File: config.mk
export PLATFORM = asap7
export DESIGN_NAME = instruction_fetch_unit
export DESIGN_NICKNAME = d
export VERILOG_FILES = /design/src/rtl/mips_fetch_pkg.sv /design/src/rtl/fetch_skid_buffer.sv /design/src/rtl/instruction_fetch_unit.sv
export SDC_FILE = /design/constraint.sdc
export NUM_CORES = 1
export LEC_CHECK = 0
export ABC_CLOCK_PERIOD_IN_PS = 360
export BUFFER_PORTS_ARGS = -buffer_cell BUFx2_ASAP7_75t_R
export CAP_MARGIN = 20
export CORE_MARGIN = 1
export CORE_UTILIZATION = 30
export CORNER = BC
export CTS_CLUSTER_DIAMETER = 40
export DETAILED_ROUTE_END_ITERATION = 12
export PLACE_DENSITY_LB_ADDON = 0.3
export SYNTH_ARGS = -nofsm -noshare
export SYNTH_HDL_FRONTEND = slang
export SYNTH_SLANG_ARGS = --single-unit
File: constraint.sdc
# times in ps, capacitances in fF
create_clock -name Clk -period 360 [get_ports Clk]
set_clock_uncertainty 5 [all_clocks]
set_input_delay 18 -clock Clk [delete_from_list [all_inputs] [get_ports Clk]]
set_output_delay 18 -clock Clk [all_outputs]
set_load 1 [all_outputs]
File: src/rtl/mips_fetch_pkg.sv
// Shared definitions for the MIPS IF stage: FSM encoding, the NOP word
// and the word-alignment helper used on every redirect target.
package mips_fetch_pkg;

   typedef enum logic [1:0] {
      IDLE  = 2'd0,
      FETCH = 2'd1,
      HOLD  = 2'd2,
      DRAIN = 2'd3
   } fetch_state_t;

   // sll $0,$0,0
   localparam logic [31:0] NOP_INSTR_WORD  = 32'h0000_0000;
   localparam logic [31:0] WORD_ALIGN_MASK = 32'hFFFF_FFFC;

   function automatic logic [31:0] word_align(input logic [31:0] addr);
      return addr & WORD_ALIGN_MASK;
   endfunction

endpackage

File: src/rtl/fetch_skid_buffer.sv
// One-entry holding register for an instruction that returned from memory
// while the IF output slot was full and stalled.
module fetch_skid_buffer (
   input  logic        i_clk,
   input  logic        i_rst_n,
   input  logic        i_load,
   input  logic        i_pop,
   input  logic        i_squash,
   input  logic [31:0] i_instr,
   input  logic [31:0] i_pc_add,
   output logic        o_valid,
   output logic [31:0] o_instr,
   output logic [31:0] o_pc_add
);

   logic        r_valid;
   logic [31:0] r_instr;
   logic [31:0] r_pc_add;

   always_ff @(posedge i_clk) begin
      if (!i_rst_n) begin
         r_valid  <= 1'b0;
         r_instr  <= '0;
         r_pc_add <= '0;
      end else begin
         // squash wins over a same-cycle load: wrong-path data never survives
         if (i_squash || i_pop) begin
            r_valid <= 1'b0;
         end else if (i_load) begin
            r_valid <= 1'b1;
         end
         if (i_load && !i_squash) begin
            r_instr  <= i_instr;
            r_pc_add <= i_pc_add;
         end
      end
   end

   assign o_valid  = r_valid;
   assign o_instr  = r_instr;
   assign o_pc_add = r_pc_add;

endmodule

File: src/rtl/instruction_fetch_unit.sv
// MIPS IF stage: owns the PC, fetches over a req/ready handshake to a
// variable-latency instruction memory and feeds one slot to IF/ID.
module instruction_fetch_unit
   import mips_fetch_pkg::*;
#(
   parameter logic [31:0] RESET_PC  = 32'h0000_0000,
   parameter logic [31:0] NOP_INSTR = NOP_INSTR_WORD
) (
   input  logic        Clk,
   input  logic        Reset,
   input  logic        Stall,
   input  logic        PCSrc,
   input  logic [31:0] BranchTarget,
   input  logic        Jump,
   input  logic [31:0] JumpTarget,
   output logic        imem_req,
   output logic [31:0] imem_addr,
   input  logic        imem_ready,
   input  logic [31:0] imem_rdata,
   output logic        IF_Valid,
   output logic [31:0] IF_PCAddResult,
   output logic [31:0] IF_Instruction,
   output logic        Misalign
);

   fetch_state_t r_state;
   fetch_state_t w_state_next;

   // r_addr is both the PC and the address on the bus; during DRAIN it keeps
   // the abandoned address while r_target holds where to go next.
   logic [31:0] r_addr;
   logic [31:0] w_addr_next;
   logic [31:0] r_target;
   logic [31:0] w_target_next;
   logic        r_imem_req;
   logic        w_imem_req_next;
   logic        r_slot_valid;
   logic        w_slot_valid_next;
   logic [31:0] r_slot_instr;
   logic [31:0] w_slot_instr_next;
   logic [31:0] r_slot_pc_add;
   logic [31:0] w_slot_pc_add_next;
   logic        r_misalign;
   logic        w_misalign_next;

   logic        w_skid_load;
   logic        w_skid_pop;
   logic        w_skid_squash;
   logic        w_skid_valid;
   logic [31:0] w_skid_instr;
   logic [31:0] w_skid_pc_add;

   logic        w_redirect;
   logic [31:0] w_target;
   logic [31:0] w_addr_inc;

   // Branch resolves in MEM, so it is older than a jump from ID and wins.
   assign w_redirect = PCSrc | Jump;
   assign w_target   = PCSrc ? BranchTarget : JumpTarget;
   assign w_addr_inc = r_addr + 32'd4;

   always_ff @(posedge Clk) begin
      if (!Reset) begin
         r_state <= IDLE;
      end else begin
         r_state <= w_state_next;
      end
   end

   always_comb begin
      w_state_next       = r_state;
      w_addr_next        = r_addr;
      w_target_next      = r_target;
      w_slot_valid_next  = r_slot_valid;
      w_slot_instr_next  = r_slot_instr;
      w_slot_pc_add_next = r_slot_pc_add;
      w_misalign_next    = r_misalign | (w_redirect & (|w_target[1:0]));
      w_skid_load        = 1'b0;
      w_skid_pop         = 1'b0;
      w_skid_squash      = 1'b0;

      if (w_redirect) begin
         w_slot_valid_next = 1'b0;
         w_skid_squash     = 1'b1;
         if (r_imem_req && !imem_ready) begin
            w_state_next  = DRAIN;
            w_target_next = word_align(w_target);
         end else begin
            w_state_next = FETCH;
            w_addr_next  = word_align(w_target);
         end
      end else begin
         case (r_state)
            IDLE: begin
               w_state_next = FETCH;
            end
            FETCH: begin
               if (imem_ready) begin
                  w_addr_next = w_addr_inc;
                  if (!r_slot_valid || !Stall) begin
                     w_slot_valid_next  = 1'b1;
                     w_slot_instr_next  = imem_rdata;
                     w_slot_pc_add_next = w_addr_inc;
                  end else begin
                     w_skid_load  = 1'b1;
                     w_state_next = HOLD;
                  end
               end else if (!Stall) begin
                  // IF/ID took the slot and nothing replaces it this cycle
                  w_slot_valid_next = 1'b0;
               end
            end
            HOLD: begin
               if (!Stall) begin
                  w_slot_valid_next  = w_skid_valid;
                  w_slot_instr_next  = w_skid_instr;
                  w_slot_pc_add_next = w_skid_pc_add;
                  w_skid_pop         = 1'b1;
                  w_state_next       = FETCH;
               end
            end
            DRAIN: begin
               if (imem_ready) begin
                  w_state_next = FETCH;
                  w_addr_next  = r_target;
               end
            end
         endcase
      end

      w_imem_req_next = (w_state_next == FETCH) || (w_state_next == DRAIN);
   end

   always_ff @(posedge Clk) begin
      if (!Reset) begin
         r_addr        <= RESET_PC;
         r_target      <= RESET_PC;
         r_imem_req    <= 1'b0;
         r_slot_valid  <= 1'b0;
         r_slot_instr  <= NOP_INSTR;
         r_slot_pc_add <= '0;
         r_misalign    <= 1'b0;
      end else begin
         r_addr        <= w_addr_next;
         r_target      <= w_target_next;
         r_imem_req    <= w_imem_req_next;
         r_slot_valid  <= w_slot_valid_next;
         r_slot_instr  <= w_slot_instr_next;
         r_slot_pc_add <= w_slot_pc_add_next;
         r_misalign    <= w_misalign_next;
      end
   end

   fetch_skid_buffer u_skid (
      .i_clk    (Clk),
      .i_rst_n  (Reset),
      .i_load   (w_skid_load),
      .i_pop    (w_skid_pop),
      .i_squash (w_skid_squash),
      .i_instr  (imem_rdata),
      .i_pc_add (w_addr_inc),
      .o_valid  (w_skid_valid),
      .o_instr  (w_skid_instr),
      .o_pc_add (w_skid_pc_add)
   );

   assign imem_req       = r_imem_req;
   assign imem_addr      = r_addr;
   assign IF_Valid       = r_slot_valid;
   assign IF_PCAddResult = r_slot_pc_add;
   assign IF_Instruction = r_slot_valid ? r_slot_instr : NOP_INSTR;
   assign Misalign       = r_misalign;

endmodule

==> impl_metrics.toml <==
[placement]
place_inst = 1425
gp_congestion = 0.575
dpl_cell_area_um2 = 162
portBuffers = 196
dp_hpwl_um = 2740

[route]
dr.first_iter.drc_count = 344
via_count = 12100
routed_via_density = 7.29
ant_nets = 0
wirelength_um = 3970
wire_per_inst_um = 2.39
drc_errors = 0
dr.pass1.iters = 4

[sta]
rsz0062_at_grt = "no"
report.final.slew_viol_count = 0
slew_headroom = 0.589
setup_viol = 0
setup-tns-final_ps = 0
tightest_slew_ps = 131
hold_viol_final = 0
min_period_over_period = 0.789
period_needed_ps = 284
fmax_mhz = 3520

[floorplanning]
die_area_um2 = 585
core_area_um2 = 484
fp-row-count = 81
die_w_um = 24.2
start_util = 0.305
die_h_um = 24.2
io_pins = 201

[setup_path]
crit_path_end_kind = "register"
cp_top_family = "buffers and inverters"
arrival_ps = 333
cpPeakStageDelay_ps = 56
cp_common_cell = "BUFx3"
cp_slowest_cell = "DFFHQNx1"
crit_fanout = 37
critPathBufInv = 4
crit_type = "reg2reg"
worstSetupStartpointType = "register"
path_cells = "BUFx3 > NOR2x1 > BUFx3 > NAND2x1 > BUFx3 > NAND2x1 > OA211x2 > BUFx2"
cp.required_ps = 409

[synth]
synth_simple_gate_area_share = 0.188
synthTopCellsByArea = "DFFHQNx1 (37%), OA211x2 (11%), NAND2x1 (6.3%)"
ys_types = 33
synth-xor-area-share = 0.00761
synth_seq_area_share = 0.374
synthCells = 1142
ys_async_sr_fraction = 0
synth_area_um2 = 148
ys.flop_type = "DFFHQNx1"
synth_top_cell_by_area = "DFFHQNx1"
yosysTopAreaCellShare = 0.374
avgSynthCellArea_um2 = 0.129
synth_comb_area_leader = "compound AO/OA/AOI/OAI gates"
synth_compound_area_frac = 0.350
ys_ff_latch = 189
synth_fa_ha_area_frac = 0
yosysWarnings = 1

[clocking]
clkTransAtPathRegs_ps = 13
ctsResizeCount = 0
htreeDepth = 4
numCtsBuffers = 17
cts_tree = "built"
clock-sinks = 189
cts_buffer_depth = 2
clk_latency_ps = 61
postCtsSetupBuffers = 0
cts_root_buffer = "BUFx8"

[grt]
grt_pass1_vias = 10900
grt_util_m3 = 0.152
grt_use_m4 = 0.0277
grtUsagem2 = 0.196
top_usage_layer = "M2"
grt.overflow.total = 0
grt_pass1_wl_um = 5970
grt_max_degree = 57
grt_usage = 0.0807

[final_layout]
layout_common_cells = "BUFx2 (396), DFFHQNx1 (189), OA211x2 (142)"
utilization = 0.379
layout_commonest_cell = "BUFx2"
layoutNonFillerInstCount = 1657
final_design_area_no_fill_um2 = 183
diodes = 0
drive_above_1_share = 0.506
finalNetCount = 1584
syn_to_final_growth_pct = 24.4

[power]
power_mw = 2.08
powerDensity_nw_per_um2 = 11400
ir_drop_uv = 4240
p_leak_nw = 112

[status]
status = "complete, no violations"

[hold_path]
hold_class = "in2reg"

[flow_run]
timing.max_cap.violations = 0
==> final timing paths <==
| kind | cells past startpoint | to | from | slack, ps |
|---|---|---|---|---|
| hold reg to reg | 1 | u_skid.o_valid$_SDFFE_PP0P_ | u_skid.o_valid$_SDFFE_PP0P_ | 36 |
| hold / removal | 5 | imem_addr[30]$_SDFFE_PN0P_ | BranchTarget[30] | 5 |
| setup reg to reg | 8 | r_target[19]$_SDFFE_PN0P_ | imem_req$_SDFF_PN0_ | 76 |
| setup / recovery | 8 | r_target[19]$_SDFFE_PN0P_ | imem_req$_SDFF_PN0_ | 76 |
==> where the power goes <==
| part | switching [mW] | internal [mW] |
|---|---|---|
| clock | 0.343 | 0.536 |
| combinational | 0.153 | 0.182 |
| sequential | 0.0323 | 0.837 |
| total | 0.529 | 1.55 |
==> logic make-up after synthesis <==
logic type / count (synthesis)
flip-flops: 189
XOR/XNOR: 7
other: 1
AND/OR/NAND/NOR: 309
buffers and inverters: 200
AO/OA/AOI/OAI: 436
==> metrics by stage <==
step / hold slack, ps / worst slack, ps
2_1_floorplan: 24.1 / 111
3_3_place_gp: 35.5 / 82.2
3_5_place_dp: 34.7 / 78.1
4_1_cts: 0.0232 / 81.2
5_1_grt: 2.33 / 67.4
6_report: 4.83 / 76.0
==> metal layers <==
layer	wire, um	vias up
M3	1810	657
M6	0	0
M5	111	0
M1	-	4723
M7	0	-
M2	1700	6600
M4	347	94
==> worst min-delay path: stages <==
cell and delay (ps):
BUFx2 10, AND2x2 12, AO21x1 15, AOI221x1 14
AOI221x1 12
==> sequential cells by signal, indices dropped and copies added (netlist names), 30 cells and up <==
register / cells
u_skid.o_pc_add: 30
r_slot_instr: 32
IF_PCAddResult: 30
r_target: 30
imem_addr: 30
u_skid.o_instr: 32
==> area by class of cell <==
| cell class | count | area, um^2 |
|---|---|---|
| Clock inverter | 5 | 0.481 |
| Tie cell | 4 | 0.175 |
| Timing Repair Buffer | 423 | 31.5 |
| Tap cell | 162 | 4.72 |
| Inverter | 95 | 4.17 |
| Fill cell | 2264 | 301 |
| Multi-Input combinational cell | 752 | 80.5 |
| Sequential cell | 189 | 55.1 |
| Clock buffer | 27 | 6.82 |
==> synth_stat cells, types with 2 or more instances <==
library cell / instances
NAND2x1: 106
AND2x2: 45
OR2x2: 14
AO32x1: 3
AO21x1: 96
AO31x2: 3
DFFHQNx1: 189
OA211x2: 142
OAI22x1: 2
AO221x1: 24
BUFx2: 101
INVx1: 95
OR3x1: 28
BUFx3: 3
XNOR2x2: 6
OA31x2: 4
OAI21x1: 18
AOI211x1: 44
OR5x1: 7
AOI21x1: 10
AOI221x1: 7
OA21x2: 82
AND3x1: 28
OR4x1: 12
NOR3x1: 4
NOR2x1: 62
==> repair_timing <==
item / 4_1_cts / 5_1_grt
hold buffers: 197 / 3
setup endpoints to repair: 0 / 0
hold endpoints to repair: 115 / 3
No activity file was read; power rests on OpenSTA's default activity.
